===== src/rtl/fp_decode.sv =====
// rtl/fp_decode.sv - 8-bit float {S,E[2:0],F[3:0]} to 12-bit two's-complement linear converter
// Build option FPDEC_EARLY_EXIT_EN: leave SHIFT as soon as cnt reaches 0 instead of after 8 edges.
module fp_decode (
  input  logic        clk,
  input  logic        rst,
  input  logic [7:0]  in_fp,
  input  logic        in_valid,
  output logic        in_ready,
  output logic [11:0] out,
  output logic        out_valid,
  input  logic        out_ready,
  output logic        busy
);

  typedef enum logic [1:0] {IDLE, SHIFT, SIGN, DONE} state_t;

  state_t      state;
  state_t      state_nxt;
  logic [10:0] mag;
  logic [2:0]  cnt;
  logic        sgn;
  logic        shift_last;

`ifdef FPDEC_EARLY_EXIT_EN
  assign shift_last = (cnt == 3'd0);
`else
  // Counts SHIFT edges so every exponent sees the same 8-edge latency.
  logic [2:0] tick;
  assign shift_last = (tick == 3'd7);
`endif

  always_ff @(posedge clk or posedge rst) begin
    if (rst) state <= IDLE;
    else     state <= state_nxt;
  end

  always_comb begin
    state_nxt = state;
    in_ready  = 1'b0;
    out_valid = 1'b0;
    busy      = 1'b0;
    case (state)
      IDLE: begin
        in_ready = 1'b1;
        if (in_valid) state_nxt = SHIFT;
      end
      SHIFT: begin
        busy = 1'b1;
        if (shift_last) state_nxt = SIGN;
      end
      SIGN: begin
        busy      = 1'b1;
        state_nxt = DONE;
      end
      DONE: begin
        out_valid = 1'b1;
        if (out_ready) state_nxt = IDLE;
      end
      default: state_nxt = IDLE;
    endcase
  end

  always_ff @(posedge clk or posedge rst) begin
    if (rst) begin
      mag  <= 11'd0;
      cnt  <= 3'd0;
      sgn  <= 1'b0;
      out  <= 12'd0;
`ifndef FPDEC_EARLY_EXIT_EN
      tick <= 3'd0;
`endif
    end else begin
      case (state)
        IDLE: begin
          if (in_valid) begin
            mag  <= {7'd0, in_fp[3:0]};
            cnt  <= in_fp[6:4];
            sgn  <= in_fp[7];
`ifndef FPDEC_EARLY_EXIT_EN
            tick <= 3'd0;
`endif
          end
        end
        SHIFT: begin
          if (cnt != 3'd0) begin
            mag <= mag << 1;
            cnt <= cnt - 3'd1;
          end
`ifndef FPDEC_EARLY_EXIT_EN
          tick <= tick + 3'd1;
`endif
        end
        SIGN: begin
          // Negative zero falls out naturally: 0 - 0 = 0.
          out <= sgn ? (12'd0 - {1'b0, mag}) : {1'b0, mag};
        end
        default: ;
      endcase
    end
  end

endmodule

===== config.mk =====
export PLATFORM = ihp-sg13g2
export DESIGN_NAME = fp_decode
export DESIGN_NICKNAME = d
export VERILOG_FILES = /design/src/rtl/fp_decode.sv
export SDC_FILE = /design/constraint.sdc
export NUM_CORES = 1
export LEC_CHECK = 0
export BUFFER_PORTS_ARGS = -buffer_cell sg13g2_buf_4
export CAP_MARGIN = 20
export CORE_UTILIZATION = 35
export CTS_BUF_LIST = sg13g2_buf_2 sg13g2_buf_4 sg13g2_buf_8
export DETAILED_ROUTE_END_ITERATION = 7
export PLACE_DENSITY_LB_ADDON = 0.2
export SYNTH_ARGS = -nofsm -noshare
export SYNTH_HDL_FRONTEND = slang
export SYNTH_SLANG_ARGS = --single-unit

===== constraint.sdc =====
create_clock -name clk -period 1.5 [get_ports clk]
set_input_delay 0 -clock clk [delete_from_list [all_inputs] [get_ports clk]]
set_output_delay 0 -clock clk [all_outputs]
set_load 0.02 [all_outputs]

== Word level (Yosys, flattened, before mapping) ==
Index checks and enable logic that the tools add are counted.
W data, S select, Z words.

* Add/subtract/negate cells: 3
* Bitwise operators: 0
* Shift operators: 0
* Order comparisons: 0
* Reduce and logical (&&, ||, !) cells: 8
* Multiply operators: 0
* Muxes and demuxes: 16
* Divide/modulo/power cells: 0
* Equality and inequality tests: 8

{| class="wikitable"
|+ Operators with widths
! kind !! number
|-
| $mux W11 || 2
|-
| $pmux W11 S2 || 1
|-
| $mux W12 || 1
|-
| $pmux W3 S2 || 2
|-
| $sub A1 B11 Y12 const A || 1
|-
| $mux W3 || 3
|-
| $ne A2 B2 Y1 const B || 4
|-
| $pmux W2 S4 || 1
|-
| $mux W2 || 3
|-
| $reduce_and A3 Y1 || 2
|-
| $eq A2 B2 Y1 const B || 2
|-
| $reduce_and A2 Y1 || 2
|-
| $add A3 B1 Y3 const B || 1
|-
| $eq A3 B3 Y1 const B || 1
|-
| $mux W1 || 3
|-
| $reduce_bool A3 Y1 || 1
|-
| $sub A3 B1 Y3 const B || 1
|-
| $eq A2 B1 Y1 const B || 1
|-
| $logic_not A2 Y1 || 1
|-
| $reduce_bool A2 Y1 || 1
|-
| $reduce_or A2 Y1 || 1
|}

* Bits in writable memories: 0
* Input bits: 12
* Memory bits (read-only): 0
* Register bits after elaboration: 32
* Memories kept: 0
* Output and inout bits: 15
* Word-level logic and storage cells: 41
* Bits in latches: 0

== Logic depth before layout (Yosys ltp) ==
Gate-level depths: netlist of run 1.

* Word-level depth: 3
* Mapped depth: 6

== Worst setup path after synthesis of run 1 ==
Ideal clock, no wire load.

* Path type: register to register
* Start: register state[1]
* End: register out[9]
* Arrival: 0.788 ns
* Path buffers: 1
* Cell stages (with the launch flop): 5
* Setup slack: 0.591 ns
* Path through: dfrbpq_1 > buf_8 > nor2b_1 > mux2_1 > or3_1

* Cells in the longest elaborated chain, start to end: 1

{| class="wikitable"
|+ Ends and longest elaborated chain
! element !! line !! RTL
|-
| from (decl) || 17 || <nowiki>state_t state;</nowiki>
|-
| from (signal assigned) || 34 || <nowiki>else state <= state_nxt;</nowiki>
|-
| $eq A2 B2 Y1 || 73 || <nowiki>case (state)</nowiki>
|-
| to (signal assigned) || 95 || <nowiki>out <= sgn ? (12'd0 - {1'b0, mag}) : {1'b0, mag};</nowiki>
|-
| to (decl) || 9 || <nowiki>output logic [11:0] out,</nowiki>
|}

Every way passes these cells.
A chain may end at the register's enable or synchronous reset.

== Worst setup path after layout of run 1 ==
* Start: register state[0]
* End: register mag[7]

* Cells in the longest elaborated chain, start to end: 3
* Elaborated cells on any way between the ends: 7

{| class="wikitable"
|+ Ends and longest elaborated chain
! element !! line !! RTL
|-
| $eq A2 B1 Y1 / $logic_not A2 Y1 (equally long branches) || 73 ||
|-
| $ne A2 B2 Y1 (no source line) / $reduce_bool A2 Y1 (equally long branches) || - ||
|-
| $reduce_and A3 Y1 (no source line) || - ||
|-
| to (signal assigned) || 76 || <nowiki>mag <= {7'd0, in_fp[3:0]};</nowiki>
|-
| to (signal assigned) || 86 || <nowiki>mag <= mag << 1;</nowiki>
|-
| to (decl) || 19 || <nowiki>logic [10:0] mag;</nowiki>
|}

Several ways; a longest one is shown, not always the timed one.

==> results of run 1 <==
-- logic make-up after synthesis --
logic type,share of synthesized area
DFF,0.510
buffers and inverters,0.0608
and+or+nand+nor,0.183
AOI/OAI and AO/OA,0.126
muxes,0.0827
xor gates and xnor gates,0.0378
-- metrics by stage --
stage / total power [W] / cell area [um2] / hold WS, ns / worst slack (ns) / utilization
6_report: 0.00357 / 3620 / 0.0124 / 0.297 / 0.429
5_1_grt: 0.00383 / 3620 / 0.00640 / 0.179 / 0.429
4_1_cts: 0.00361 / 3620 / 0.000702 / 0.298 / 0.429
3_5_place_dp: 0.00318 / 3430 / 0.204 / 0.312 / 0.405
3_3_place_gp: 0.00313 / 3430 / 0.192 / 0.394 / 0.405
2_1_floorplan: 0.00283 / 3070 / 0.108 / 0.591 / -
-- synthesized netlist by cell type, types with 3 or more instances --
| master | n |
|---|---|
| nor2b_1 | 7 |
| a21oi_1 | 11 |
| xor2_1 | 4 |
| a22oi_1 | 6 |
| nor2_1 | 15 |
| mux2_1 | 14 |
| nand2_1 | 15 |
| and2_1 | 7 |
| o21ai_1 | 20 |
| inv_1 | 11 |
| xnor2_1 | 4 |
| nor3_1 | 3 |
| buf_2 | 4 |
| dfrbpq_1 | 32 |
-- flip-flops by register name, summed over array words and instances (netlist names) --
register  count
sgn           1
tick          3
mag          11
out          12
cnt           3
state         2
-- path summary, 6_finish.rpt --
check	start	end	slack, ns	cells past startpoint
max in group asynchronous	rst	cnt[0]	0.92	4
hold reg to reg	out[6]	out[6]	0.28	2
setup reg to reg	state[0]	mag[7]	0.30	4
min in group asynchronous	rst	out[0]	0.11	2
hold / removal	in_fp[6]	cnt[2]	0.01	3
setup / recovery	state[0]	mag[7]	0.30	4
-- power groups by stage --
| stage | Clock [W] | Combinational (W) | Sequential, W |
|---|---|---|---|
| after floorplan | 0 | 0.000906 | 0.00192 |
| after global placement | 0 | 0.00123 | 0.00190 |
| after detailed placement | 0 | 0.00126 | 0.00192 |
| after CTS | 0.000430 | 0.00127 | 0.00191 |
| after global routing | 0.000472 | 0.00141 | 0.00195 |
| final | 0.000413 | 0.00125 | 0.00190 |
-- metal layers --
layer | GRT usage | vias to the layer above | wire length [um]
Metal5 | 0 | - | 0
Metal4 | 0 | 0 | 97
Metal3 | 0.0704 | 15 | 2150
Metal2 | 0.132 | 592 | 2960
Metal1 | - | 716 | -
-- cell usage in the layout, fill, tap and decap left out, drive strengths merged --
| master | count |
|---|---|
| nor3 | 3 |
| nand3b | 1 |
| xor2 | 4 |
| a221oi | 1 |
| a21o | 2 |
| or3 | 2 |
| nand3 | 1 |
| nand4 | 1 |
| nor4 | 4 |
| xnor2 | 4 |
| and4 | 1 |
| nor2b | 7 |
| nand2b | 2 |
| inv | 12 |
| mux2 | 14 |
| or2 | 1 |
| nand2 | 16 |
| a22oi | 6 |
| o21ai | 20 |
| or4 | 1 |
| and2 | 7 |
| a21oi | 11 |
| buf | 48 |
| dlygate4sd3 | 4 |
| dfrbpq | 32 |
| nor2 | 15 |
-- worst max-delay path: stages, from the launching register on --
cell      delay (ns)
dfrbpq_1        0.23
inv_1           0.09
a221oi_1        0.31
buf_1           0.25
mux2_1          0.20
-- what timing repair did --
item                      in CTS  in global routing
hold buffers                   4                  0
setup buffers                  0                  0
hold endpoints to repair       3                  0
-- cell type report --
type                    instances  share of cell area
inverters                      12              0.0185
clock buffers                   9              0.0361
multi-input cells             124               0.364
repair buffers                 43               0.148
flip-flops and latches         32               0.433
==> results.toml, run 1 <==
[synth]
yosys_warnings = 1
yosysSeqAreaShare = 0.510
synth.top_cell.area_share = 0.510
ys.flop_type = "dfrbpq_1"
netlist_instances = 177
yosys.area.top_type = "dfrbpq_1"
synth_area_leaders = "dfrbpq_1 51%, mux2_1 8.3%, o21ai_1 5.9%, nand2_1 3.5%, nor2_1 3.5%"
synth_area_um2 = 3070
postSynthAreaPerCell_um2 = 17.4
syn_nets = 189
synth_seq_cells = 32
synth_cell_types = 31

[pwr]
powerDensity_nw_per_um2 = 986
intPower_w = 0.00254
p_switching_w = 0.00103
combPwrFrac = 0.351
switching_share = 0.289
pwr-share-clk = 0.116
irDropWorstVdd_uv = 3690
leakage_nw = 321
seq_power_share = 0.533

[floorplan]
dieArea_um2 = 16600
fp.dieW_um = 129
core_area_um2 = 8450
boundaryPins = 27
start_util = 0.364
rows = 24
die_h_um = 129
nWellTaps = 0

[timing]
min_period_ns = 1.20
finClkSkew_ns = 0.00562
finalSetupTns_ns = 0
drv_fanout = 0
hold_viol = 0
slew_violations = 0
slew_headroom = 0.874
worst_pin_slew_ns = 0.317
fmax_ghz = 0.831
period_share = 0.802
finalSetupViolCount = 0
rsz0062_at_grt = "false"

[grt]
grt_pass1_vias = 1392
grt_overflow = 0
grt_pass1_wl_mm = 8.67
grt_max_degree = 9
grt_use_total = 0.0488
grt_antenna_before_repair = 0

[drt]
firstDrtPassIters = 4
viasPerCell = 6.01
vias = 1323
wire_per_inst_um = 23.7
drt.antenna.violating_nets = 0
drtIter0Drc = 104
drc = 0
drt_wl_total_mm = 5.21

[setup_path]
path_class = "flop to flop"
critPathRequiredTime_ns = 1.60
cp.arrival_ns = 1.30
cp_max_fo = 7
cp-start-kind = "flop"
end_kind = "flop"

[final_layout]
n_fill_cell = 525
stdcell_count = 220
drive_above_1_share = 0.177
fin_nets = 234
multi_input_area_um2 = 1320
areaGrowthSynthToFinish_pct = 17.8
seqCellArea_um2 = 1570
diodes = 0

[clocking]
htree_num_levels = 3
cts_tree = "built"
cts.clk_slew.worst_paths_ns = 0.04
ctsResizeCount = 0
cts_num_sinks = 32
clkLatencyLatePin_ns = 0.22
max-clock-path-buffers = 2
cts-buffers-inserted = 9
root_buffer = "buf_4"

[job]
maxCapViolations = 0

[place]
gp_congestion = 0.448
portBuffers = 26
hpwl_mm = 4.09
place_inst = 207

[hold_path]
hold_path.class = "input port to flop"

[run_status]
status = "finished, final reports clean"
Power figures use the tool's default switching activity.
==> inputs of run 2 (changes only) <==
clock period = 1.2 ns   (was 1.5 ns; I/O delays follow)
==> run 2 against run 1 <==
Compared with the run above:
- clock-buffer cell count unchanged
- clock skew increased by 0.0011 ns
- core utilization increased by 0.52 points
- cell area increased by 1.2%
- worst setup slack got worse by 0.19 ns
- hold slack improved by 0.0069 ns
- critical path type unchanged
- critical endpoint is now mag[6]
- largest cell class unchanged
- highest routed layer unchanged
==> results.toml, run 2 (synthesis results as in run 1) <==
[timing]
drv_fanout = 0
rsz0062_at_grt = "false"
hold_viol = 0
fmax_ghz = 0.917
slew_headroom = 0.897
min_period_ns = 1.09
finalSetupViolCount = 0
worst_pin_slew_ns = 0.258
slew_violations = 0
period_share = 0.909
finalSetupTns_ns = 0
finClkSkew_ns = 0.00670

[drt]
firstDrtPassIters = 4
drc = 0
wire_per_inst_um = 23.0
drtIter0Drc = 61
drt.antenna.violating_nets = 0
viasPerCell = 6.07
drt_wl_total_mm = 5.16
vias = 1360

[clocking]
max-clock-path-buffers = 2
cts_tree = "built"
cts.clk_slew.worst_paths_ns = 0.04
clkLatencyLatePin_ns = 0.23
cts-buffers-inserted = 9
root_buffer = "buf_4"
htree_num_levels = 3
cts_num_sinks = 32

[final_layout]
seqCellArea_um2 = 1570
diodes = 0
n_fill_cell = 508
areaGrowthSynthToFinish_pct = 19.2
largest_register_ffs = 12
final_common_cell = "buf_4"
fin_nets = 238
top_regs = "out x12, mag x11"
drive_above_1_share = 0.183
multi_input_area_um2 = 1320
layout_common_cells = "35 x buf_4, 32 x dfrbpq_1, 20 x o21ai_1"
regMostFlops = "out"
stdcell_count = 224
final_util = 0.434
final_area_um2 = 3670

[setup_path]
r2r-end = "mag[6]"
cp-start-kind = "flop"
cp_max_fo = 7
path_class = "flop to flop"
r2r_cells = 4
cp.arrival_ns = 1.19
cp-startpoint = "state[0]"
rrSetupSlack_ns = 0.11
end_kind = "flop"
critPathRequiredTime_ns = 1.30
worstReg2RegStart = "state[0]"

[floorplan]
boundaryPins = 27
nWellTaps = 0
core_area_um2 = 8450
start_util = 0.364
rows = 24
dieArea_um2 = 16600
fp.dieW_um = 129
die_h_um = 129

[job]
maxCapViolations = 0

[grt]
grt_overflow = 0
grt_use_total = 0.0478
grt_pass1_vias = 1382
grt_max_degree = 9
grt_antenna_before_repair = 0
grt_pass1_wl_mm = 8.49

[hold_path]
hold_path.class = "input port to flop"
hp-start = "out_ready"
hold_path_end = "state[1]"
whs_path_depth = 4

[place]
portBuffers = 26
place_inst = 210
gp_congestion = 0.453
hpwl_mm = 4.06
place_area_um2 = 3450

[pwr]
leakage_nw = 321
irDropWorstVdd_uv = 6090
powerDensity_nw_per_um2 = 1220

[run_status]
status = "finished, final reports clean"
[run 2: where the power goes]
| group | internal, W | switching [W] |
|---|---|---|
| combinational | 0.000826 | 0.000751 |
| clock | 0.000273 | 0.000244 |
| sequential | 0.00209 | 0.000297 |
| total | 0.00319 | 0.00129 |
[run 2: stage by stage]
stage          worst slack, ns  hold WS (ns)  total power (W)
2_1_floorplan            0.291         0.108          0.00354
3_3_place_gp             0.175         0.193          0.00393
3_5_place_dp             0.110         0.195          0.00399
4_1_cts                 0.0893        0.0126          0.00454
5_1_grt                 0.0155        0.0159          0.00479
6_report                 0.110        0.0192          0.00448
[run 2: area by class of cell]
| cell class | count | share of cell area |
|---|---|---|
| Sequential cell | 32 | 0.428 |
| Timing Repair Buffer | 47 | 0.157 |
| Multi-Input combinational cell | 124 | 0.361 |
| Inverter | 12 | 0.0183 |
| Clock buffer | 9 | 0.0356 |
[run 2: per-layer routing]
metal | track usage | up-vias | wire, um
Metal1 | - | 732 | -
Metal2 | 0.129 | 611 | 2900
Metal3 | 0.0695 | 17 | 2180
Metal4 | 0 | 0 | 86
Metal5 | 0 | - | 0
[run 2: what timing repair did]
| action | CTS | global route |
|---|---|---|
| resized for setup | 1 | 0 |
| hold endpoints to repair | 4 | 0 |
| endpoints found under the setup margin | 1 | 0 |
| hold buffers | 5 | 0 |
| setup buffers | 0 | 0 |
[run 2: worst max path at each step]
stage / slack, ns / cells past startpoint / to
after floorplan: 0.29 / 4 / out[9]
after global placement: 0.17 / 5 / mag[3]
after global routing: 0.02 / 4 / mag[7]
after detailed placement: 0.11 / 5 / mag[1]
after CTS: 0.09 / 4 / busy
final: 0.11 / 4 / mag[6]
[run 2: critical path: stages, from the launching register on]
cell	delay (ns)
dfrbpq_1	0.23
inv_1	0.09
a221oi_1	0.22
buf_1	0.23
mux2_1	0.20
==> inputs of run 3 (changes only) <==
CORE_ASPECT_RATIO = 0.8   (was not set)
SLEW_MARGIN = 15   (was not set)
clock period = 1.4 ns   (was 1.2 ns; I/O delays follow)
==> run 3 against run 2 <==
Compared with the run above:
- critical path depth is the same
- sequential share of layout area grew 0.43 points
- hold slack lost 0.0077 ns
- combinational power shrank 14%
- highest routed layer unchanged
- core utilization grew 0.50 points
- cell area shrank 0.99%
==> results.toml, run 3 (synthesis results as in run 1) <==
[pwr]
intPower_w = 0.00273
leakage_nw = 310
switching_share = 0.289
pwr-share-clk = 0.115
power_w = 0.00384
seq_power_share = 0.531
p_switching_w = 0.00111
irDropWorstVdd_uv = 8580
powerDensity_nw_per_um2 = 1060
combPwrFrac = 0.354

[grt]
grt_pass1_wl_mm = 8.69
grt_max_degree = 9
grt_pass1_vias = 1379
grt_antenna_before_repair = 0
grt_use_total = 0.0482
grt_overflow = 0

[clocking]
ctsResizeCount = 0
max-clock-path-buffers = 2
cts.clk_slew.worst_paths_ns = 0.04
cts_tree = "built"
clkLatencyLatePin_ns = 0.22
cts-buffers-inserted = 9
root_buffer = "buf_4"
cts_num_sinks = 32
htree_num_levels = 3

[timing]
setup_ws_ns = 0.226
finalSetupViolCount = 0
worst_pin_slew_ns = 0.261
rsz0062_at_grt = "false"
finClkSkew_ns = 0.00475
hold_viol = 0
finalSetupTns_ns = 0
min_period_ns = 1.17
drv_fanout = 0
slew_headroom = 0.896
fmax_ghz = 0.852
slew_violations = 0
period_share = 0.839

[final_layout]
top_regs = "out x12, mag x11"
largest_register_ffs = 12
drive_above_1_share = 0.180
final_common_cell = "buf_4"
layout_common_cells = "35 x buf_4, 32 x dfrbpq_1, 20 x o21ai_1"
regMostFlops = "out"
n_fill_cell = 507
areaGrowthSynthToFinish_pct = 18.1
fin_nets = 236
diodes = 0

[setup_path]
critPathRequiredTime_ns = 1.40
path_class = "flop to output pin"
end_kind = "output pin"
r2r-end = "mag[3]"
cp.arrival_ns = 1.17
setup.worst_path.end = "busy"
cp_max_fo = 8
worstReg2RegStart = "state[0]"
cp-startpoint = "state[0]"
cp-start-kind = "flop"
r2r_cells = 6
rrSetupSlack_ns = 0.23

[floorplan]
start_util = 0.372
die_h_um = 119
rows = 21
nWellTaps = 0
dieArea_um2 = 16600
core_area_um2 = 8270
boundaryPins = 27
fp.dieW_um = 140

[place]
gp_congestion = 0.468
portBuffers = 26
hpwl_mm = 4.00
place_ws_ns = 0.231

[drt]
wire_per_inst_um = 23.3
highest_layer = "Metal4"
viasPerCell = 5.88
drtIter0Drc = 87
drt.antenna.violating_nets = 0
route.metal4.wl_um = 30
drt-metal2-wl_mm = 2.82
vias = 1305
dr_wl_metal3_mm = 2.33
drt_wl_total_mm = 5.18
firstDrtPassIters = 4
drc = 0

[hold_path]
hold_path.class = "input port to flop"

[run_status]
status = "finished, final reports clean"

[job]
maxCapViolations = 0
run 3: cell count changes in the layout (fill, tap and decap cells not counted), sizes merged:
| cell | change |
|---|---|
| dlygate4sd3 | -2 |
run 3: metal layers:
| metal | vias to the layer above | global-route usage |
|---|---|---|
| Metal5 | - | 0 |
| Metal4 | 0 | 0 |
| Metal3 | 7 | 0.0750 |
| Metal2 | 575 | 0.124 |
| Metal1 | 723 | - |
run 3: timing repair:
action                                  4_1_cts  5_1_grt
hold endpoints to repair                      3        0
setup buffers                                 0        0
endpoints found under the setup margin        0        0
hold buffers                                  3        0
run 3: metrics by stage:
step	area, um2	std cells	hold WS (ns)	util
global placement	3450	210	0.196	0.417
global route	3630	222	0.00111	0.439
CTS	3630	222	0.00131	0.439
detailed placement	3450	210	0.196	0.417
finish	3630	222	0.0115	0.439
floorplan	3070	177	0.108	-
run 3: critical path, cell delays in order (launching register included):
cell,delay [ns]
dfrbpq_1,0.26
nor2b_1,0.28
buf_1,0.21
or2_1,0.11
buf_4,0.10
run 3: power groups by stage:
| stage | Sequential, W | Combinational (W) | Clock (W) |
|---|---|---|---|
| finish | 0.00204 | 0.00136 | 0.000443 |
| global route | 0.00210 | 0.00152 | 0.000496 |
| CTS | 0.00205 | 0.00138 | 0.000460 |
| detailed placement | 0.00206 | 0.00137 | 0 |
| global placement | 0.00205 | 0.00134 | 0 |
| floorplan | 0.00206 | 0.000970 | 0 |
run 3: how the worst min path moves through the flow:
stage              start  endpoint  slack, ns  depth (start not counted)
6_report       out_ready  state[1]       0.01                          4
5_1_grt        out_ready  state[1]      0.001                          4
4_1_cts        out_ready  state[1]      0.001                          4
3_5_place_dp    in_fp[7]       sgn       0.20                          2
3_3_place_gp    in_fp[7]       sgn       0.20                          2
2_1_floorplan   in_fp[0]    mag[0]       0.11                          2
run 3: layout make-up:
cell class | count | area (um2) | share of cell area
Timing Repair Buffer | 45 | 544 | 0.150
Clock buffer | 9 | 131 | 0.0360
Multi-Input combinational cell | 124 | 1320 | 0.364
Sequential cell | 32 | 1570 | 0.432
Inverter | 12 | 67.1 | 0.0185
